The PDK used here is IHP SG13G2 with a modified .lib file: the timing, capacitance and power values were changed, while the .lef, .gds and wire RC files are unchanged. All results below are for the modified .lib, and differ from what the original PDK gives.

File: config.mk
export PLATFORM = ihp-sg13g2
export DESIGN_NAME = fifo_push_arbiter_flat
export DESIGN_NICKNAME = d
export VERILOG_FILES = /design/src/rtl/fifo_arb_pkg.sv /design/src/rtl/fifo_push_arbiter_if.sv /design/src/rtl/rr_priority_pick.sv /design/src/rtl/fifo_push_arbiter.sv /design/src/flat_wrapper.sv
export SDC_FILE = /design/constraint.sdc
export NUM_CORES = 1
export LEC_CHECK = 0
export ABC_AREA = 1
export BUFFER_PORTS_ARGS = -buffer_cell sg13g2_buf_2
export CELL_PAD_IN_SITES_DETAIL_PLACEMENT = 0
export CELL_PAD_IN_SITES_GLOBAL_PLACEMENT = 1
export CORE_UTILIZATION = 29
export CTS_CLUSTER_DIAMETER = 50
export CTS_CLUSTER_SIZE = 8
export DETAILED_ROUTE_END_ITERATION = 16
export LIB_FILES = /design/modified/sg13g2_stdcell_typ_1p20V_25C.lib
export PLACE_DENSITY = 0.86
export SETUP_SLACK_MARGIN = 0.05
export SLEW_MARGIN = 15
export SYNTH_ARGS = -nofsm -noshare
export SYNTH_HDL_FRONTEND = slang
export SYNTH_SLANG_ARGS = --single-unit
File: constraint.sdc
create_clock -name clk -period 1.2 [get_ports clk]
set_input_delay 0 -clock clk [delete_from_list [all_inputs] [get_ports clk]]
set_output_delay 0 -clock clk [all_outputs]
set_load 0.01 [all_outputs]
File: src/rtl/fifo_arb_pkg.sv
// fifo_arb_pkg: shared types and helpers for the fifo push arbiter
package fifo_arb_pkg;
  typedef enum logic {ARB_IDLE, ARB_GRANT} arb_state_t;
  function automatic int src_id_width(input int n);
    return $clog2(n);
  endfunction
endpackage

File: src/rtl/fifo_push_arbiter_if.sv
// fifo_push_arbiter_if: producer handshakes plus fifo push side of the arbiter
interface fifo_push_arbiter_if #(parameter int NUM_REQ = 4, parameter int DATA_WIDTH = 8);
  import fifo_arb_pkg::*;
  localparam int IW = src_id_width(NUM_REQ);
  logic [NUM_REQ-1:0] req_valid;
  logic [NUM_REQ-1:0] req_ready;
  logic [NUM_REQ*DATA_WIDTH-1:0] req_data;
  logic fifo_full;
  logic fifo_push;
  logic [DATA_WIDTH-1:0] fifo_data_in;
  logic [IW-1:0] fifo_src_id;
  logic grant_active;
  logic [IW-1:0] grant_id;
  modport master(input req_valid, req_data, fifo_full,
                 output req_ready, fifo_push, fifo_data_in, fifo_src_id, grant_active, grant_id);
  modport slave(output req_valid, req_data, fifo_full,
                input req_ready, fifo_push, fifo_data_in, fifo_src_id, grant_active, grant_id);
endinterface

File: src/rtl/rr_priority_pick.sv
// rr_priority_pick: first set request after rr_ptr, searching with wrap
module rr_priority_pick
  import fifo_arb_pkg::*;
#(
  parameter int N = 4,
  localparam int IW = src_id_width(N)
) (
  input  logic [N-1:0]  req,
  input  logic [IW-1:0] rr_ptr,
  output logic          found,
  output logic [IW-1:0] idx
);
  logic [IW-1:0] start;
  logic [IW-1:0] off;
  logic [N-1:0]  rot;
  logic [IW:0]   sum;
  // rotate so rr_ptr+1 lands at bit 0, take the lowest set bit, rotate the index back
  always_comb begin
    start = (rr_ptr == IW'(N - 1)) ? '0 : rr_ptr + 1'b1;
    rot = N'({req, req} >> start);
    off = '0;
    for (int j = N - 1; j >= 0; j--) off = rot[j] ? IW'(j) : off;
    sum = {1'b0, start} + {1'b0, off};
    idx = IW'((sum >= (IW + 1)'(N)) ? sum - (IW + 1)'(N) : sum);
    found = |req;
  end
endmodule

File: src/rtl/fifo_push_arbiter.sv
// fifo_push_arbiter: round-robin burst-locked sharing of one fifo push port
module fifo_push_arbiter
  import fifo_arb_pkg::*;
#(
  parameter int NUM_REQ    = 4,
  parameter int DATA_WIDTH = 8,
  parameter int BURST_MAX  = 4
) (
  input logic clk,
  input logic reset,
  fifo_push_arbiter_if.master bus
);
  localparam int IW = src_id_width(NUM_REQ);
  localparam int BW = $clog2(BURST_MAX + 1);
  arb_state_t state;
  logic [IW-1:0] rr_ptr;
  logic [IW-1:0] grant;
  logic [BW-1:0] beat_cnt;
  logic [IW-1:0] pick;
  logic found;
  logic held;
  logic g_valid;
  logic xfer;
  logic last_beat;
  rr_priority_pick #(.N(NUM_REQ)) u_pick (
    .req(bus.req_valid),
    .rr_ptr(rr_ptr),
    .found(found),
    .idx(pick)
  );
  // grant-side handshake and push muxing; everything is forced quiet while reset is high
  always_comb begin
    held = !reset && state == ARB_GRANT;
    g_valid = bus.req_valid[grant];
    xfer = held && g_valid && !bus.fifo_full;
    last_beat = beat_cnt == BW'(BURST_MAX - 1);
    bus.req_ready = (held && !bus.fifo_full) ? NUM_REQ'(1) << grant : '0;
    bus.fifo_push = xfer;
    bus.fifo_data_in = xfer ? bus.req_data[grant*DATA_WIDTH +: DATA_WIDTH] : '0;
    bus.fifo_src_id = xfer ? grant : '0;
    bus.grant_active = held;
    bus.grant_id = held ? grant : '0;
  end
  // arbitration FSM: pick in IDLE, hold the grant until the burst cap or a valid drop
  always_ff @(posedge clk) begin
    if (reset) begin
      state <= ARB_IDLE;
      rr_ptr <= IW'(NUM_REQ - 1);
      grant <= '0;
      beat_cnt <= '0;
    end else if (state == ARB_IDLE) begin
      if (found) begin
        grant <= pick;
        state <= ARB_GRANT;
      end
    end else if (!g_valid || (xfer && last_beat)) begin
      rr_ptr <= grant;
      beat_cnt <= '0;
      state <= ARB_IDLE;
    end else if (xfer) begin
      beat_cnt <= beat_cnt + 1'b1;
    end
  end
endmodule

File: src/flat_wrapper.sv
// flat-port wrapper written by rule: the top's interface ports become plain ports
module fifo_push_arbiter_flat import fifo_arb_pkg::*;
#(
  parameter int NUM_REQ    = 4,
  parameter int DATA_WIDTH = 8,
  parameter int BURST_MAX  = 4
)
  (clk, reset, bus_req_valid, bus_req_data, bus_fifo_full, bus_req_ready, bus_fifo_push, bus_fifo_data_in, bus_fifo_src_id, bus_grant_active, bus_grant_id);
  fifo_push_arbiter_if #(.NUM_REQ(NUM_REQ), .DATA_WIDTH(DATA_WIDTH)) bus_i ();
  input logic clk;
  input logic reset;
  input wire logic [$bits(bus_i.req_valid)-1:0] bus_req_valid;
  input wire logic [$bits(bus_i.req_data)-1:0] bus_req_data;
  input wire logic [$bits(bus_i.fifo_full)-1:0] bus_fifo_full;
  output wire logic [$bits(bus_i.req_ready)-1:0] bus_req_ready;
  output wire logic [$bits(bus_i.fifo_push)-1:0] bus_fifo_push;
  output wire logic [$bits(bus_i.fifo_data_in)-1:0] bus_fifo_data_in;
  output wire logic [$bits(bus_i.fifo_src_id)-1:0] bus_fifo_src_id;
  output wire logic [$bits(bus_i.grant_active)-1:0] bus_grant_active;
  output wire logic [$bits(bus_i.grant_id)-1:0] bus_grant_id;
  assign bus_i.req_valid = bus_req_valid;
  assign bus_i.req_data = bus_req_data;
  assign bus_i.fifo_full = bus_fifo_full;
  assign bus_req_ready = bus_i.req_ready;
  assign bus_fifo_push = bus_i.fifo_push;
  assign bus_fifo_data_in = bus_i.fifo_data_in;
  assign bus_fifo_src_id = bus_i.fifo_src_id;
  assign bus_grant_active = bus_i.grant_active;
  assign bus_grant_id = bus_i.grant_id;
  fifo_push_arbiter #(.NUM_REQ(NUM_REQ), .DATA_WIDTH(DATA_WIDTH), .BURST_MAX(BURST_MAX)) u_core (.clk(clk), .reset(reset), .bus(bus_i));
endmodule
File: ihp-sg13g2_excerpts/config.mk
# Excerpt of ihp-sg13g2/config.mk
# The design's config.mk overrides what is set with ?=.
export DONT_USE_CELLS += \
sg13g2_lgcp_1 \
sg13g2_sighold \
sg13g2_slgcp_1 \
sg13g2_dfrbp_2
export IO_PLACER_V ?= Metal2
export IO_PLACER_H ?= Metal3
export CORE_MARGIN ?= 17.5
export PLACE_DENSITY ?= 0.65
export MIN_ROUTING_LAYER    ?= Metal2
export MAX_ROUTING_LAYER    ?= Metal5
File: ihp-sg13g2_excerpts/tech.lef
# Excerpt of ihp-sg13g2/lef/sg13g2_tech.lef
LAYER Metal1
  TYPE ROUTING ;
  DIRECTION HORIZONTAL ;
  PITCH 0.42 ;
  WIDTH 0.16 ;
END Metal1
LAYER Metal2
  TYPE ROUTING ;
  DIRECTION VERTICAL ;
  PITCH 0.48 ;
  WIDTH 0.20 ;
END Metal2
LAYER Metal3
  TYPE ROUTING ;
  DIRECTION HORIZONTAL ;
  PITCH 0.42 ;
  WIDTH 0.20 ;
END Metal3
LAYER Metal4
  TYPE ROUTING ;
  DIRECTION VERTICAL ;
  PITCH 0.48 ;
  WIDTH 0.20 ;
END Metal4
LAYER Metal5
  TYPE ROUTING ;
  DIRECTION HORIZONTAL ;
  PITCH 0.42 ;
  WIDTH 0.20 ;
END Metal5
# Excerpt of ihp-sg13g2/lef/sg13g2_stdcell.lef
SITE CoreSite
  CLASS CORE ;
  SIZE 0.48 BY 3.78 ;
END CoreSite
File: ihp-sg13g2_excerpts/setRC.tcl
# Excerpt of ihp-sg13g2/setRC.tcl
# Resistance in kohm and capacitance in pF, per um of wire. Final timing uses extracted values instead.
set_layer_rc -layer Metal2 -resistance 2.53519E-03 -capacitance 1.69121E-04
set_layer_rc -layer Metal3 -resistance 1.54329E-03 -capacitance 1.82832E-04
set_layer_rc -layer Metal4 -resistance 6.31424E-04 -capacitance 1.66454E-04
set_layer_rc -layer Metal5 -resistance 6.84051E-04 -capacitance 8.57431E-05
set_wire_rc -signal -resistance 2.07259E-03 -capacitance 1.73072E-04
set_wire_rc -clock -resistance 2.48603E-03 -capacitance 1.44812E-04
File: ihp-sg13g2_excerpts/modified/cells.lib
/* modified .lib: these are not the original PDK's values */
/* Excerpt of the modified library that the flow read. It holds, for a selection of cell families,
   the type with the most total area after synthesis of run 1. Some cells of the worst setup path
   after synthesis of run 1 are included. Some of that path's arcs have their delay table, with only
   the index points near the path's slews and loads. Where several tables fit an arc's edges, the
   slowest sets its delay; tables that set no delay on this path are left out. Further tables are
   examples, with their first few index points only. Other cells, attributes and tables are omitted.
   */
/* /design/modified/sg13g2_stdcell_typ_1p20V_25C.lib (modified) */
library (sg13g2_stdcell_typ_1p20V_25C) {
  delay_model : table_lookup;
  capacitive_load_unit (1,pf);
  leakage_power_unit : "1pW";
  time_unit : "1ns";
  voltage_unit : "1V";
  nom_voltage : 1.2;
  power_lut_template (POWER_7x7ds1) {
    variable_1 : input_transition_time;
    variable_2 : total_output_net_capacitance;
  }
  lu_table_template (TIMING_DELAY_7x7ds1) {
    variable_1 : input_net_transition;
    variable_2 : total_output_net_capacitance;
  }
  power_lut_template (passive_POWER_7x1ds1) {
    variable_1 : input_transition_time;
  }
  cell (sg13g2_a221oi_1) {
    area : 14.5152;
    cell_leakage_power : 203.634;
    pin (Y) {
      direction : "output";
      function : "!((A1*A2)+(B1*B2)+C1)";
      timing () {
        related_pin : "A1";
        timing_sense : negative_unate;
        timing_type : combinational;
        cell_rise (TIMING_DELAY_7x7ds1) {
          index_1 ("0.0186, 0.0966, 0.174");
          index_2 ("0.001, 0.0234");
          values ( \
            "0.158049, 0.454878", \
            "0.200003, 0.499944", \
            "0.22912, 0.533914" \
          );
        }
      }
    }
    pin (A1) {
      direction : "input";
      capacitance : 0.00275889;
    }
    pin (A2) {
      direction : "input";
      capacitance : 0.0027923;
    }
    pin (B1) {
      direction : "input";
      capacitance : 0.00271981;
    }
    pin (B2) {
      direction : "input";
      capacitance : 0.00280915;
    }
    pin (C1) {
      direction : "input";
      capacitance : 0.00265599;
    }
  }
  cell (sg13g2_buf_2) {
    area : 9.072;
    cell_leakage_power : 185.176;
    pin (X) {
      direction : "output";
      function : "A";
      timing () {
        related_pin : "A";
        timing_sense : positive_unate;
        timing_type : combinational;
        cell_rise (TIMING_DELAY_7x7ds1) {
          index_1 ("0.0186, 0.0966, 0.174");
          index_2 ("0.001, 0.0468, 0.078");
          values ( \
            "0.0538256, 0.121154, 0.163168", \
            "0.0897681, 0.158134, 0.200102", \
            "0.113024, 0.182812, 0.224844" \
          );
        }
      }
    }
    pin (A) {
      direction : "input";
      capacitance : 0.00259307;
    }
  }
  cell (sg13g2_dfrbpq_1) {
    area : 48.9888;
    cell_leakage_power : 536.042;
    pin (Q) {
      direction : "output";
      function : "IQ";
      timing () {
        related_pin : "CLK";
        timing_sense : non_unate;
        timing_type : rising_edge;
        cell_rise (TIMING_DELAY_7x7ds1) {
          index_1 ("0.0186, 0.0966, 0.174");
          index_2 ("0.039, 0.0648");
          values ( \
            "0.283413, 0.360314", \
            "0.324353, 0.400871", \
            "0.351678, 0.428184" \
          );
        }
      }
    }
    pin (CLK) {
      direction : "input";
      capacitance : 0.00204956;
      internal_power () {
        rise_power (passive_POWER_7x1ds1) {
          index_1 ("0.0186, 0.0966");
          values ( \
            "0.00938978, 0.00906142" \
          );
        }
      }
    }
    pin (D) {
      direction : "input";
      capacitance : 0.00105052;
    }
    pin (RESET_B) {
      direction : "input";
      capacitance : 0.00376413;
    }
    ff (IQ,IQN) {
      clear : "RESET_B'";
      clocked_on : "CLK";
      next_state : "D";
    }
  }
  cell (sg13g2_inv_1) {
    area : 5.4432;
    cell_leakage_power : 90.0946;
    pin (Y) {
      direction : "output";
      function : "!(A)";
    }
    pin (A) {
      direction : "input";
      capacitance : 0.00272408;
    }
  }
  cell (sg13g2_inv_4) {
    area : 10.8864;
    pin (Y) {
      direction : "output";
      function : "!(A)";
      timing () {
        related_pin : "A";
        timing_sense : negative_unate;
        timing_type : combinational;
        cell_rise (TIMING_DELAY_7x7ds1) {
          index_1 ("0.0186, 0.0966");
          index_2 ("0.001, 0.0936, 0.156");
          values ( \
            "0.0287412, 0.145185, 0.219844", \
            "0.0534335, 0.218137, 0.295685" \
          );
        }
      }
    }
    pin (A) {
      direction : "input";
      capacitance : 0.01066;
    }
  }
  cell (sg13g2_nand2_1) {
    area : 7.2576;
    cell_leakage_power : 155.179;
    pin (Y) {
      direction : "output";
      function : "!(A*B)";
      internal_power () {
        related_pin : "B";
        rise_power (POWER_7x7ds1) {
          index_1 ("0.0186, 0.0966");
          index_2 ("0.001, 0.0234, 0.039");
          values ( \
            "0.00247441, 0.00266157, 0.00263026", \
            "0.0022809, 0.00248889, 0.00249548" \
          );
        }
      }
    }
    pin (A) {
      direction : "input";
      capacitance : 0.00271277;
    }
    pin (B) {
      direction : "input";
      capacitance : 0.00279943;
    }
  }
  cell (sg13g2_nand2_2) {
    area : 10.8864;
    pin (Y) {
      direction : "output";
      function : "!(A*B)";
      timing () {
        related_pin : "A";
        timing_sense : negative_unate;
        timing_type : combinational;
        cell_fall (TIMING_DELAY_7x7ds1) {
          index_1 ("0.0186, 0.0966, 0.174, 0.3294");
          index_2 ("0.001, 0.0468");
          values ( \
            "0.0247055, 0.114353", \
            "0.0433111, 0.151198", \
            "0.0538089, 0.1832", \
            "0.0679386, 0.233551" \
          );
        }
      }
    }
    pin (A) {
      direction : "input";
      capacitance : 0.00525612;
    }
    pin (B) {
      direction : "input";
      capacitance : 0.00537034;
    }
  }
  cell (sg13g2_nor2_1) {
    area : 7.2576;
    cell_leakage_power : 129.361;
    pin (Y) {
      direction : "output";
      function : "!(A+B)";
    }
    pin (A) {
      direction : "input";
      capacitance : 0.00252376;
    }
    pin (B) {
      direction : "input";
      capacitance : 0.00242282;
    }
  }
  cell (sg13g2_nor2_2) {
    area : 10.8864;
    pin (Y) {
      direction : "output";
      function : "!(A+B)";
      timing () {
        related_pin : "B";
        timing_sense : negative_unate;
        timing_type : combinational;
        cell_rise (TIMING_DELAY_7x7ds1) {
          index_1 ("0.0186, 0.0966");
          index_2 ("0.0234, 0.039");
          values ( \
            "0.154935, 0.226161", \
            "0.207858, 0.280683" \
          );
        }
      }
    }
    pin (A) {
      direction : "input";
      capacitance : 0.00481676;
    }
    pin (B) {
      direction : "input";
      capacitance : 0.00465159;
    }
  }
  cell (sg13g2_o21ai_1) {
    area : 9.072;
    cell_leakage_power : 139.304;
    pin (Y) {
      direction : "output";
      function : "!((A1+A2)*B1)";
      timing () {
        related_pin : "B1";
        timing_sense : negative_unate;
        timing_type : combinational;
        when : "(!A1 * A2)";
        cell_rise (TIMING_DELAY_7x7ds1) {
          index_1 ("0.0186, 0.0966");
          index_2 ("0.001, 0.0234");
          values ( \
            "0.0306672, 0.12152", \
            "0.0584906, 0.17229" \
          );
        }
      }
      internal_power () {
        related_pin : "B1";
        rise_power (POWER_7x7ds1) {
          index_1 ("0.0186, 0.0966");
          index_2 ("0.001, 0.0234");
          values ( \
            "0.00167436, 0.0021821", \
            "0.00152273, 0.00194875" \
          );
        }
      }
    }
    pin (A1) {
      direction : "input";
      capacitance : 0.00246123;
    }
    pin (A2) {
      direction : "input";
      capacitance : 0.00243864;
    }
    pin (B1) {
      direction : "input";
      capacitance : 0.00234303;
    }
  }
  cell (sg13g2_tiehi) {
    area : 7.2576;
    cell_leakage_power : 83.0345;
    pin (L_HI) {
      direction : "output";
      function : "1";
    }
  }
  cell (sg13g2_xnor2_1) {
    area : 14.5152;
    cell_leakage_power : 319.418;
    pin (Y) {
      direction : "output";
      function : "!(A^B)";
      timing () {
        related_pin : "A";
        timing_sense : non_unate;
        timing_type : combinational;
        cell_rise (TIMING_DELAY_7x7ds1) {
          index_1 ("0.0186, 0.0966, 0.174");
          index_2 ("0.001, 0.0234, 0.039");
          values ( \
            "0.0609236, 0.208785, 0.309509", \
            "0.0917703, 0.244813, 0.345944", \
            "0.110933, 0.275931, 0.377936" \
          );
        }
      }
    }
    pin (A) {
      direction : "input";
      capacitance : 0.00607153;
    }
    pin (B) {
      direction : "input";
      capacitance : 0.00549537;
    }
  }
}
Results with the modified .lib:
* Word level (Yosys, flattened, before mapping)
Cells that the tools add are included.
** Storage, ports and cells
- Flip-flop bits (word level) :: 8
- Latch bits :: 0
- Memory bits (writable) :: 0
- Bits in read-only memories :: 0
- Bits of input ports :: 39
- Memories :: 0
** Operators by class
- $add $sub $neg :: 4
- Multipliers :: 0
- Divide/modulo/power cells :: 0
- $lt $le $gt $ge :: 2
- Equality and inequality tests :: 2
- Shifts and indexed selects :: 3
- Muxes and demuxes :: 17
- Bitwise operators :: 1
- Reduce and logical (&&, ||, !) cells :: 14
** Operator list (count)
- 32-bit by 6-bit indexed part select with 8-bit output :: 1
- 2-bit two-way mux :: 8
- 8-bit two-way mux :: 1
- 8-bit by 2-bit right shift with 4-bit output :: 1
- 3-bit two-way mux :: 2
- 2-bit AND reduction :: 3
- 1-bit logical AND :: 5
- 1-bit two-way mux :: 4
- 4-bit two-way mux :: 1
- 4-bit OR reduction :: 1
- 1-bit by 2-bit << shifter with 4-bit output, first input constant :: 1
- 2-bit by 2-bit adder with 3-bit output :: 1
- 3-bit by 1-bit adder with 3-bit output, second input constant :: 1
- 3-bit by 2-bit == test with 1-bit output, second input constant :: 1
- 3-bit greater-or-equal comparator, second input constant :: 1
- 1-bit zero test :: 3
- 2-bit by 3-bit < comparator with 1-bit output, second input constant :: 1
- 2-bit by 1-bit adder with 2-bit output, second input constant :: 1
- 1-bit binary-select mux with 2-bit select :: 1
- 2-bit == test, second input constant :: 1
- 2-bit nonzero test :: 1
- 2-bit by 1-bit subtractor with 2-bit output, second input constant :: 1
- 1-bit logical OR :: 1
- 1-bit inverter :: 1

* Logic depth before layout (Yosys ltp)
Gate-level depths: netlist of run 1.
- Depth in word-level cells :: 10
- Gate-level depth with buffers :: 13
- Depth with buffers taken out :: 13

* Cells and area by module
A second synthesis of run 1 with hierarchy kept.
** Second synthesis, totals
- Cells, all modules :: 202
- Area total of the unflattened synthesis :: 2162.8 um^2
** Modules (own cells, without submodules)
- fifo_push_arbiter :: times used 1, cells each 137, area each 1544.1 um^2, sequential area each 391.9 um^2
- rr_priority_pick :: times used 1, cells each 65, area each 618.7 um^2, sequential area each 0.0 um^2

* Least setup slack after synthesis of run 1
Ideal clock, no wire load.
- Path kind :: flip-flop to flip-flop
- Start point :: register u_core.grant[0]
- End point :: register u_core.beat_cnt[1]
- Setup time :: 125 ps
- Data arrival time :: 1076 ps
- Data required time :: 1075 ps
- Slack :: -1 ps
- Cell stages (with the launch flop) :: 11
- Clock period less this slack :: 1201 ps
- Cell sequence :: dfrbpq_1 -> inv_8 -> nor2_2 -> nand2_2 -> nand4_1 -> nand2_2 -> inv_4 -> nand2b_2 -> o21ai_1 -> nand2b_2 -> inv_2
** On the way
- Cells in the longest elaborated chain, start to end :: 8
- Elaborated cells between the ends (all ways) :: 10
** RTL lines
- start: declaration :: line fifo_push_arbiter.sv:17 : logic [IW-1:0] grant;
- start signal: assignment :: line fifo_push_arbiter.sv:53 : grant <= pick;
- 1-bit binary-select mux with 2-bit select * :: line fifo_push_arbiter.sv:34 : g_valid = bus.req_valid[grant];
- 1-bit two-way mux (implied by the code) * :: line fifo_push_arbiter.sv:34
- 1-bit logical AND * (2 in series) :: line fifo_push_arbiter.sv:35 : xfer = held && g_valid && !bus.fifo_full;
- via bus_fifo_push :: line flat_wrapper.sv:16 : output wire logic [$bits(bus_i.fifo_push)-1:0] bus_fifo_push;
- 1-bit logical AND :: line fifo_push_arbiter.sv:56 : end else if (!g_valid || (xfer && last_beat)) begin
- 1-bit logical OR :: line fifo_push_arbiter.sv:56
- 2-bit nonzero test (no source line)
- 2-bit AND reduction (no source line)
- end signal: assignment :: line fifo_push_arbiter.sv:61 : beat_cnt <= beat_cnt + 1'b1;
- end: declaration :: line fifo_push_arbiter.sv:18 : logic [BW-1:0] beat_cnt;
Mark *: on every way through the listed nets, which the timed path passes. The rest lies on a longest branch. The select of a mux whose other input is x is not followed.
A chain may end at the register's enable or synchronous reset.

* Final worst setup path of run 1
- Start point :: register u_core.grant[0]
- End point :: register u_core.beat_cnt[0]
** On the way
- Cells in the longest elaborated chain, start to end :: 8
- Elaborated cells between the ends (all ways) :: 10
** RTL lines (line)
- 1-bit binary-select mux with 2-bit select * :: fifo_push_arbiter.sv:34
- 1-bit two-way mux (implied by the code) * :: fifo_push_arbiter.sv:34
- 1-bit logical AND (2 in series) :: fifo_push_arbiter.sv:35
- 1-bit logical AND :: fifo_push_arbiter.sv:56
- 1-bit logical OR :: fifo_push_arbiter.sv:56
- 2-bit nonzero test (no source line)
- 2-bit AND reduction (no source line)
Every way passes the cells marked *; elsewhere a longest branch is shown, timed or not. The select of a mux whose other input is x is not followed.

* Use of the excerpt's cells after synthesis of run 1
** Instances and area
- nand2_1 :: count 63, area 457.2 um^2
- dfrbpq_1 :: count 8, area 391.9 um^2
- o21ai_1 :: count 18, area 163.3 um^2
- inv_1 :: count 27, area 147.0 um^2
- a221oi_1 :: count 7, area 101.6 um^2
- nor2_1 :: count 13, area 94.3 um^2
- nand2_2 :: count 6, area 65.3 um^2
- inv_4 :: count 3, area 32.7 um^2
- nor2_2 :: count 2, area 21.8 um^2
- xnor2_1 :: count 1, area 14.5 um^2
- buf_2 :: count 1, area 9.1 um^2
- tiehi :: count 1, area 7.3 um^2
- types not in the excerpt (9) :: count 31, area 299.3 um^2
- all cells :: count 181, area 1805.3 um^2

* Cell delays on the worst setup path before layout of run 1
Ideal clock, no wire load.
** Start of the path
- Path kind :: flip-flop to flip-flop
- Launch clock arrival :: 0.0000 ns
** Arc by arc
- dfrbpq_1 :: timing arc CLK->Q, edge in and out rise->rise, input slew 0.0000 ns, load capacitance 0.0433 pF, cell delay 0.2866 ns
- inv_8 :: timing arc A->Y, edge in and out rise->fall, input slew 0.1958 ns, load capacitance 0.0097 pF, cell delay 0.0784 ns
- nor2_2 :: timing arc B->Y, edge in and out fall->rise, input slew 0.0596 ns, load capacitance 0.0302 pF, cell delay 0.2140 ns
- nand2_2 :: timing arc A->Y, edge in and out rise->fall, input slew 0.2233 ns, load capacitance 0.0027 pF, cell delay 0.0634 ns
- nand4_1 :: timing arc A->Y, edge in and out fall->rise, input slew 0.0471 ns, load capacitance 0.0103 pF, cell delay 0.0584 ns
- nand2_2 :: timing arc A->Y, edge in and out rise->fall, input slew 0.0631 ns, load capacitance 0.0308 pF, cell delay 0.1005 ns
- inv_4 :: timing arc A->Y, edge in and out fall->rise, input slew 0.0942 ns, load capacitance 0.0209 pF, cell delay 0.0877 ns
- nand2b_2 :: timing arc B->Y, edge in and out rise->fall, input slew 0.0715 ns, load capacitance 0.0023 pF, cell delay 0.0400 ns
- o21ai_1 :: timing arc B1->Y, edge in and out fall->rise, input slew 0.0270 ns, load capacitance 0.0054 pF, cell delay 0.0518 ns
- nand2b_2 :: timing arc B->Y, edge in and out rise->fall, input slew 0.1130 ns, load capacitance 0.0053 pF, cell delay 0.0560 ns
- inv_2 :: timing arc A->Y, edge in and out fall->rise, input slew 0.0404 ns, load capacitance 0.0010 pF, cell delay 0.0385 ns
** At the end point
- Data arrival time :: 1.0755 ns
- Data required time :: 1.0746 ns
- Slack :: -0.0009 ns

Results with the modified .lib:
==> results of run 1 <==
==> power breakdown <==
part	internal [uW]	total [uW]	switching [uW]
clock	97.5	150	52.3
combinational	362	718	356
sequential	341	370	29.4
==> repair_timing <==
item,4_1_cts,5_1_grt
gates resized for setup,6,54
pin swaps,2,18
setup buffers,7,10
endpoints found under the setup margin,13,19
==> through the flow <==
step,power (uW),setup TNS [ns],std cells,area [um^2]
final,1240,-0.00815,277,2890
after global routing,1330,-0.287,277,2890
after CTS,1060,0,267,2570
after detailed placement,874,0,256,2450
after global placement,873,0,256,2450
after floorplan,711,0,188,1860
==> path summary, 6_finish.rpt <==
kind,start,endpoint,cells past startpoint
setup / recovery,u_core.grant[0],u_core.beat_cnt[0],11
hold / removal,reset,u_core.rr_ptr[1],4
setup reg to reg,u_core.grant[0],u_core.beat_cnt[0],11
hold reg to reg,u_core.beat_cnt[2],u_core.beat_cnt[2],2
==> cell type report <==
type | instances | area [um^2]
clock buffer | 4 | 50.8
fill | 387 | 3020
inverter | 38 | 276
multi-input combinational | 133 | 1250
sequential | 8 | 397
tie | 8 | 58.1
timing repair buffer | 86 | 860
==> worst reg2reg max path, stage by stage (launching register included) <==
cell      delay (ns)
dfrbpq_2        0.25
buf_2           0.10
nand2_2         0.06
inv_4           0.07
nand2_2         0.05
nand4_1         0.04
buf_4           0.09
o21ai_1         0.08
buf_2           0.10
o21ai_1         0.10
nand3_1         0.09
inv_2           0.05
==> cell families after synthesis <==
group	share of synthesized area [%]
flops	21.7
other cells	0.402
simple gates	47.0
buf+inv	14.3
compound gates	15.8
xor+xnor	0.804
==> layout by cell type, fill, tap and decap left out <==
cell / count
buf_4: 4
inv_1: 22
tiehi: 8
nand2_2: 25
nor2_1: 6
inv_2: 7
inv_4: 8
nand3_1: 9
a22oi_1: 1
a21oi_2: 1
dfrbpq_2: 3
nor2_2: 9
buf_2: 63
nand2_1: 44
nand4_1: 2
nor2b_1: 1
nand2b_1: 6
buf_8: 7
inv_8: 1
buf_1: 16
nand2b_2: 3
xnor2_1: 1
dfrbpq_1: 5
a221oi_1: 7
o21ai_1: 18
==> layer usage <==
layer | part of all wire, % | up-vias
Metal1 | - | 758
Metal3 | 41 | 26
Metal5 | 0 | -
Metal4 | 3.6 | 0
Metal2 | 55 | 565
==> registers in the layout (all words and copies together) (netlist names) <==
register / flops
u_core.grant: 2
u_core.state: 1
u_core.beat_cnt: 3
u_core.rr_ptr: 2
==> summary.md, run 1 <==
| Metric | Value |
|---|---|
| Die area | about 13000 um^2 |
| Rows | 20 |
| Failing checks | setup timing |
| Min Hold Slack | 0.193 ns |
| Crit Path Class | register to register |
| Headroom to the max-slew limit | 91.5% |
| Post-route DRC | 0 |
| Initial antenna violation count | 0 |
| TritonCTS buffer count | 3 |
| Final Cycle Share | 101% |
| Layout cell share with drive strength beyond 1 | 47.3% |
| Post-route ant nets | 0 |
| Leak | 0.289 uW |
| CP cell instances | buf_2, nand2_2, inv_4, nand2_2, nand4_1, buf_4, o21ai_1, buf_2, o21ai_1, nand3_1, inv_2 |
| Die Wd | 114 um |
| Final min period | ~1.2 ns |
| Detailed Place HPWL | 4.03 mm |
| Crit-path max FO | 4 |
| GRT Total Usage | 4.99% |
| Post-synth top flop | dfrbpq_1 |
| Final setup vio count | 1 |
| Metal2 wire length | 2.85 mm |
| Final Hold Vio Count | 0 |
| Synth top cells by count | 63 x nand2_1, 27 x inv_1, 18 x o21ai_1 |
| Die Y | 114 um |
| Max Slew Vio Count | 0 |
| Power Density | 428 nW/um^2 |
| Core footprint | 5910 um^2 |
| CP arrival | 1.24 ns |
| Worst clock skew | roughly 0.0025 ns |
| Yosys warnings | 1 |
| MaxCap Viol Count | 0 |
| Hold_buf cts | 0 |
| Pins over their fanout limit | 0 |
| Root Driver | buf_4 |
| Vias in the first global route | 1282 |
| Grt Metal4 use | 0% |
| Worst Tran Pin Value | between 0.2 and 0.25 ns |
| WL/cell | 18.6 um |
| Slowest Stage Delay on Critical Path | 0.25 ns |
| GRT Residual Overflow | 0 |
| Routed wl Metal3 | 2.12 mm |
| Buffers added on ports | 56 |
| Most frequent cell after synthesis | nand2_1 |
| Startpoint types | register |
| Critical path capture point type | register |
| Critical path's slowest cell | dfrbpq_2 |
| Post-Synthesis Cells | 181 |
| Via count | 1349 |
| Area leader, netlist | nand2_1 |
| Peak VDD IR | 6.45 mV |
| Mapped Area | 1810 um^2 |
| Clk sinks | 8 |
| Grt Metal2 use | between 10 and 15% |
| Clk slew on worst S/H paths | around 0.03 ns |
| Worst-Skew Late Latency | 0.15 ns |
| Antenna Cells | 0 |
| # Taps | 0 |
| Number of DRC markers in iteration 0 | 67 |
| Clk buf depth | 2 |
| H-Tree Depth | 1 |
| Area growth, synth to finish | 60.1% |
| Metal4 routed WL | 188 um |
| Seq/Total Area, Yosys | 21.7% |
| RSZ-0062 raised after global routing | true |
| R2r setup slk | -0.008 ns |
| Fmax | 828 MHz |
| Syn_area_per_cell | 9.97 um^2 |
| Status | finished with violations |
| Post-route setup slack | -0.00815 ns |
| GPL Wtd Cong | between 0.4 and 0.5 |
| CTS tree | done |
| Initial core utilization | 30.5% |
| Hold crit path type | input port to register |
| Top delay family on crit path | buffers and inverters |
| Final wirelength | 5.16 mm |
| Buf/Inv on CP | 5 |
| First-pass GRT wire length | about 7.3 mm |
| DP Worst Slack | ~0.008 ns |
| Distinct cells, synth | 21 |
| GRT busiest layer | Metal2 |
| Global-route Metal3 utilization | approximately 7.9% |
| Synth Register Bits | 8 |
| Drt first pass iters | 4 |
| CP Data Required Time | 1.23 ns |
| Yosys top cell area share | 25.3% |
| Biggest area contributors in the synthesized netlist | nand2_1 25%, dfrbpq_1 22%, o21ai_1 9.0%, inv_1 8.1%, a221oi_1 5.6% |
| Largest net degree at the start of global routing | 9 |
| Routed vias/inst | 4.87 |
| Num ports | 57 |
| Final core utilization | 48.9% |
| Final net count | 317 |
No activity file was read; power rests on OpenSTA's default activity.
==> run 2, diff against run 1 <==
- BUFFER_PORTS_ARGS: -buffer_cell sg13g2_buf_2 -> not set
- CORE_UTILIZATION: 29 -> 39
- DONT_BUFFER_PORTS: not set -> 1
Results with the modified .lib:
==> run 2 against run 1 <==
  * The run now ends clean
  * First-iteration DRC count increased by 3.0%
  * Sequential share of layout area increased by 3.7 points
  * Sequential power about the same
==> summary.md, run 2 (synthesized netlist as in run 1, its figures left out) <==
| Metric | Value |
|---|---|
| GRT Total Usage | 5.77% (+0.78 points) |
| CTS tree | done |
| Buffers added on ports | 0 (-100%) |
| Die Wd | 103 um (-9.5%) |
| Area growth, synth to finish | 25.5% |
| Number of DRC markers in iteration 0 | 69 (+3.0%) |
| Min Hold Slack | 0.123 ns (-0.0698 ns) |
| Final min period | 1.20 ns (-0.0104 ns) |
| Commonest non-fill, non-tap cell in the layout | nand2_1 |
| CP Data Required Time | 1.22 ns (about the same) |
| Initial core utilization | 41.5% (+11 points) |
| Largest net degree at the start of global routing | 9 (unchanged) |
| DP Worst Slack | -0.0384 ns (-0.0465 ns) |
| Most frequent cells in the layout | 59 x nand2_1, 23 x inv_1, 18 x o21ai_1, 17 x buf_1, 15 x buf_2 |
| Core footprint | 4350 um^2 (-26%) |
| Startpoint types | register |
| Clk sinks | 8 (unchanged) |
| Via count | 1185 (-12%) |
| WL/cell | 20.7 um (+11%) |
| Fmax | 835 MHz (+0.87%) |
| Reg2Reg Depth | 12 (+1) |
| Crit Path Class | register to register |
| Crit-path max FO | 5 (+1) |
| MaxCap Viol Count | 0 (unchanged) |
| Worst-Skew Late Latency | 0.14 ns (about the same) |
| Drt first pass iters | 6 (+2) |
| H-Tree Depth | 1 (unchanged) |
| Final Cycle Share | 99.8% (-0.87 points) |
| Max Slew Vio Count | 0 (unchanged) |
| Headroom to the max-slew limit | 90.2% (-1.3 points) |
| Slowest Stage Delay on Critical Path | 0.26 ns (about the same) |
| Root Driver | buf_2 |
| Detailed Place HPWL | 3.79 mm (-6.1%) |
| Reg-to-Reg Start | u_core.grant[0] |
| Metal4 routed WL | 101 um (-46%) |
| TNS Setup | 0 ns (+0.00815 ns) |
| Buf/Inv on CP | 6 (+1) |
| Crit-path most repeated cell | buf_1 |
| Worst Tran Pin Value | 0.245 ns (+0.0327 ns) |
| Clk buf depth | 2 (unchanged) |
| Top Layer Used | Metal4 |
| Routed wl Metal3 | 1.92 mm (-9.6%) |
| RSZ-0062 raised after global routing | true |
| Biggest regs | u_core.beat_cnt x3, u_core.grant x2, u_core.rr_ptr x2 |
| Antenna Cells | 0 (unchanged) |
| Rows | 17 (-15%) |
| Status | finished clean |
| Post-route ant nets | 0 (unchanged) |
| Hold path depth | 3 (-1) |
| TritonCTS buffer count | 3 (unchanged) |
| Peak VDD IR | 4.97 mV (-23%) |
| Initial antenna violation count | 0 (unchanged) |
| Post-route DRC | 0 (unchanged) |
| Num ports | 57 (unchanged) |
| Hold_buf cts | 0 (unchanged) |
| CP cell instances | buf_1, nand2_2, inv_2, nand2_1, nand4_1, buf_2, o21ai_1, buf_1, buf_1, o21ai_1, nand2_1, inv_2 |
| Final wirelength | 4.61 mm (-11%) |
| Max FFs per register | 3 (unchanged) |
| Most flops, register | u_core.beat_cnt |
| First-pass GRT wire length | 6.93 mm (-5.2%) |
| Hold crit path type | input port to register |
| Post-Layout Cell Count | 223 (-19%) |
| Critical path capture point type | register |
| FF-to-FF End | u_core.state |
| Placed cells | 207 (-19%) |
| Hold EP | u_core.rr_ptr[1] |
| Layout cell share with drive strength beyond 1 | 26.5% (-21 points) |
| Worst clock skew | 0.00165 ns (-0.000857 ns) |
| Die area | 10600 um^2 (-18%) |
| CP arrival | 1.22 ns (-0.02 ns) |
| # Taps | 0 (unchanged) |
| Clk slew on worst S/H paths | 0.04 ns (about the same) |
| Leak | 0.192 uW (-34%) |
| Vias in the first global route | 1122 (-12%) |
| Hold Path Origin | reset |
| Critical path's slowest cell | dfrbpq_2 |
| Die Y | 103 um (-9.5%) |
| GPL Wtd Cong | 0.499 (+5.3%) |
| Pins over their fanout limit | 0 (unchanged) |
| Final Hold Vio Count | 0 (unchanged) |
| Final net count | 264 (-17%) |
| # fillers | 297 (-23%) |
| Power Density | 458 nW/um^2 (+6.9%) |
| R2r setup slk | 0.002 ns (about the same) |
| GRT Residual Overflow | 0 (unchanged) |
| Final setup vio count | 0 (-1) |
| Post-route setup slack | 0.00229 ns (+0.0104 ns) |
| Top delay family on crit path | buffers and inverters |
| Metal2 wire length | 2.59 mm (-9.3%) |
| Routed vias/inst | 5.31 (+9.1%) |
[run 2: stage by stage]
stage	utilization [%]	total power (uW)	area [um^2]
after detailed placement	45.9	825	2000
after CTS	48.8	977	2120
after global placement	45.9	804	2000
after floorplan	-	711	1860
final	52.1	1040	2270
after global routing	52.1	1130	2270
[run 2: power by group]
group / total, uW / switching (uW) / internal, uW
clock network: 97.5 / 49.7 / 47.7
registers: 368 / 29.4 / 339
logic: 572 / 313 / 260
total: 1040 / 392 / 646
[run 2: area by class of cell]
type / count / area, um^2 / area share (%)
multi-input cells: 133 / 1190 / 52.6
repair buffers: 33 / 327 / 14.4
tie cells: 8 / 58.1 / 2.56
flip-flops and latches: 8 / 396 / 17.5
inverters: 38 / 267 / 11.8
clock buffers: 3 / 27.2 / 1.20
[run 2: layer usage]
| layer | vias to the layer above | track usage [%] |
|---|---|---|
| Metal5 | - | 0 |
| Metal4 | 0 | 0 |
| Metal3 | 32 | 8.62 |
| Metal2 | 508 | 15.3 |
| Metal1 | 645 | - |
[run 2: how the worst max path moves through the flow]
stage | start | end | slack, ns | depth (start not counted)
floorplan | u_core.grant[0] | u_core.beat_cnt[1] | 0.07 | 10
global placement | u_core.grant[0] | u_core.rr_ptr[0] | -0.03 | 10
detailed placement | u_core.grant[0] | u_core.rr_ptr[0] | -0.04 | 10
CTS | u_core.grant[0] | u_core.beat_cnt[0] | 0.03 | 10
global route | u_core.grant[0] | u_core.state | -0.11 | 12
finish | u_core.grant[0] | u_core.state | 0.002 | 12
[run 2: repair_timing]
| item | 4_1_cts | 5_1_grt |
|---|---|---|
| resized for setup | 12 | 26 |
| pin swaps | 4 | 10 |
| setup endpoints to repair | 17 | 18 |
| setup buffers | 9 | 5 |
| cloned | 0 | 0 |
[run 2: worst register-to-register path, delay by kind of cell, from the launching register on]
family / cells / stage delay [ns]
AOI/OAI and AO/OA: 2 / 0.18
buffers and inverters: 6 / 0.43
and+or+nand+nor: 4 / 0.20
DFF: 1 / 0.26
==> run 3, diff against run 2 <==
- REMOVE_ABC_BUFFERS: not set -> 1
Results with the modified .lib:
==> run 3 against run 2 <==
  * The flow now finishes with violations (setup timing)
  * Combinational power is 13% higher
  * Clock skew rose by 0.0020 ns
  * Clock-buffer cell count stayed put
  * Setup slack got worse by 0.017 ns
  * Hold slack worse by 0.0060 ns
  * Global-route usage rose by 0.39 points
  * Power up 7.5%
  * Utilization rose by 2.8 points
  * Cell count up 1.3%
  * Critical path type unchanged
  * Highest routed layer unchanged
==> summary.md, run 3 (synthesized netlist as in run 1, its figures left out) <==
| Metric | Value |
|---|---|
| Peak VDD IR | 12.2 mV (+150%) |
| Leak | 0.191 uW (-0.20%) |
| Post-route DRC | 0 (unchanged) |
| Die Wd | 103 um (unchanged) |
| Final min period | 1.21 ns (+0.0169 ns) |
| Final net count | 267 (+1.1%) |
| Critical path capture point type | register |
| Hold crit path type | input port to register |
| Logic pwr share | 58.0% (+2.9 points) |
| # fillers | 273 (-8.1%) |
| Routed vias/inst | 5.34 (+0.50%) |
| CTS tree | done |
| Startpoint types | register |
| Antenna Cells | 0 (unchanged) |
| Post-route setup slack | -0.0146 ns (-0.0169 ns) |
| Switching power | 426 uW (+8.8%) |
| Power Density | 467 nW/um^2 (+2.1%) |
| TritonCTS buffer count | 3 (unchanged) |
| Status | finished with violations |
| Most frequent cells in the layout | 42 x nand2_1, 27 x nand2_2, 22 x inv_1, 19 x buf_1, 18 x o21ai_1 |
| CP arrival | 1.23 ns (about the same) |
| GPL Wtd Cong | 0.536 (+7.2%) |
| Clock network fraction of total power | 8.6% (-0.8 points) |
| Root Driver | buf_2 |
| Worst-Skew Late Latency | 0.14 ns (about the same) |
| Failing checks | setup timing |
| Final core utilization | 54.9% (+2.8 points) |
| Layout cell share with drive strength beyond 1 | 35.4% (+8.9 points) |
| Via count | 1207 (+1.9%) |
| Metal2 wire length | 2.64 mm (+1.9%) |
| Initial antenna violation count | 0 (unchanged) |
| Hold_buf cts | 0 (unchanged) |
| Largest net degree at the start of global routing | 9 (unchanged) |
| Rows | 17 (unchanged) |
| Crit-path max FO | 4 (-1) |
| RSZ-0062 raised after global routing | true |
| Routed wl Metal3 | 2.10 mm (+9.5%) |
| Die Y | 103 um (unchanged) |
| Vias in the first global route | 1176 (+4.8%) |
| First-pass GRT wire length | 7.38 mm (+6.6%) |
| Final Cycle Share | 101% (+1.4 points) |
| # Taps | 0 (unchanged) |
| Post-Layout Cell Count | 226 (+1.3%) |
| Drt first pass iters | 4 (-2) |
| Post-route ant nets | 0 (unchanged) |
| Num ports | 57 (unchanged) |
| Initial core utilization | 41.5% (unchanged) |
| GRT Residual Overflow | 0 (unchanged) |
| Biggest regs | u_core.beat_cnt x3, u_core.grant x2, u_core.rr_ptr x2 |
| Internal power | 689 uW (+6.6%) |
| Crit Path Class | register to register |
| Min Hold Slack | 0.117 ns (-0.00601 ns) |
| H-Tree Depth | 1 (unchanged) |
| WL/cell | 21.5 um (+4.0%) |
| Die area | 10600 um^2 (unchanged) |
| Metal4 routed WL | 119 um (+18%) |
| MaxCap Viol Count | 0 (unchanged) |
| Most flops, register | u_core.beat_cnt |
| Clk sinks | 8 (unchanged) |
| Final wirelength | 4.86 mm (+5.4%) |
| CP Data Required Time | 1.21 ns (about the same) |
| Final Power | 1120 uW (+7.5%) |
| Pins over their fanout limit | 0 (unchanged) |
| Final Hold Vio Count | 0 (unchanged) |
| Placed cells | 210 (+1.4%) |
| Worst clock skew | 0.00361 ns (+0.00197 ns) |
| Final setup vio count | 7 (+7) |
| Area growth, synth to finish | 32.2% |
| Fmax | 823 MHz (-1.4%) |
| Number of DRC markers in iteration 0 | 96 (+39%) |
| Worst Tran Pin Value | 0.246 ns (+0.00128 ns) |
| Power share of the sequential group | 33.4% (-2.1 points) |
| Buffers added on ports | 0 (unchanged) |
| Clk slew on worst S/H paths | 0.04 ns (about the same) |
| Clk buf depth | 2 (unchanged) |
| Core footprint | 4350 um^2 (unchanged) |
| Commonest non-fill, non-tap cell in the layout | nand2_1 |
| GRT Total Usage | 6.16% (+0.39 points) |
| Detailed Place HPWL | 4.02 mm (+6.1%) |
| Max FFs per register | 3 (unchanged) |
| Max Slew Vio Count | 0 (unchanged) |
| Sw Share | 38.2% (+0.47 points) |
| Headroom to the max-slew limit | 90.2% (about the same) |
-- run 3: changes by cell type in the layout (fill, tap and decap cells not counted), sizes merged --
cell  before  now
buf       36   39
-- run 3: area by class of cell --
type	instances	area, um^2	share of cell area [%]
Inverter	38	276	11.6
Multi-Input combinational cell	133	1260	52.7
Timing Repair Buffer	36	370	15.5
Clock buffer	3	27.2	1.14
Tie cell	8	58.1	2.43
Sequential cell	8	397	16.7
-- run 3: through the flow --
step	worst slack [ns]	instance area (um^2)	TNS, ns
finish	-0.0146	2390	-0.0329
global route	-0.126	2390	-1.23
CTS	0.0274	2160	0
detailed placement	-0.0894	2030	-0.291
global placement	-0.0487	2030	-0.119
floorplan	-0.000870	1850	-0.000870
-- run 3: what timing repair did --
action / in CTS / in global routing
gates resized for setup: 9 / 48
setup buffers: 9 / 4
pin swaps: 4 / 14
cloned: 0 / 0
setup endpoints to repair: 19 / 18
-- run 3: path summary, 6_finish.rpt --
kind                      startpoint                  to  slack, ns  depth (start not counted)
setup / recovery     u_core.grant[0]  u_core.beat_cnt[0]      -0.01                         11
hold reg to reg   u_core.beat_cnt[2]  u_core.beat_cnt[2]       0.30                          2
setup reg to reg     u_core.grant[0]  u_core.beat_cnt[0]      -0.01                         11
hold / removal                 reset    u_core.rr_ptr[1]       0.12                          3
-- run 3: routing by layer --
metal	vias up	global-route usage, %	share of wire, %
Metal5	-	0	0
Metal1	650	-	-
Metal3	29	9.44	43
Metal2	528	15.8	54
Metal4	0	0.230	2.5
-- run 3: power by group through the flow --
stage,Combinational [uW],Clock (uW),Sequential [uW]
floorplan,335,0,371
CTS,526,101,368
finish,647,95.6,373
global route,723,115,374
global placement,441,0,368
detailed placement,466,0,369
-- run 3: critical path, stage by stage, from the launching register on --
cell and delay [ns]:
dfrbpq_2 0.26, buf_8 0.10, nand2_2 0.06, inv_4 0.05
nand2_1 0.04, nand4_1 0.04, buf_4 0.09, o21ai_1 0.08
buf_1 0.09, o21ai_1 0.11, nand3_1 0.10, inv_2 0.06
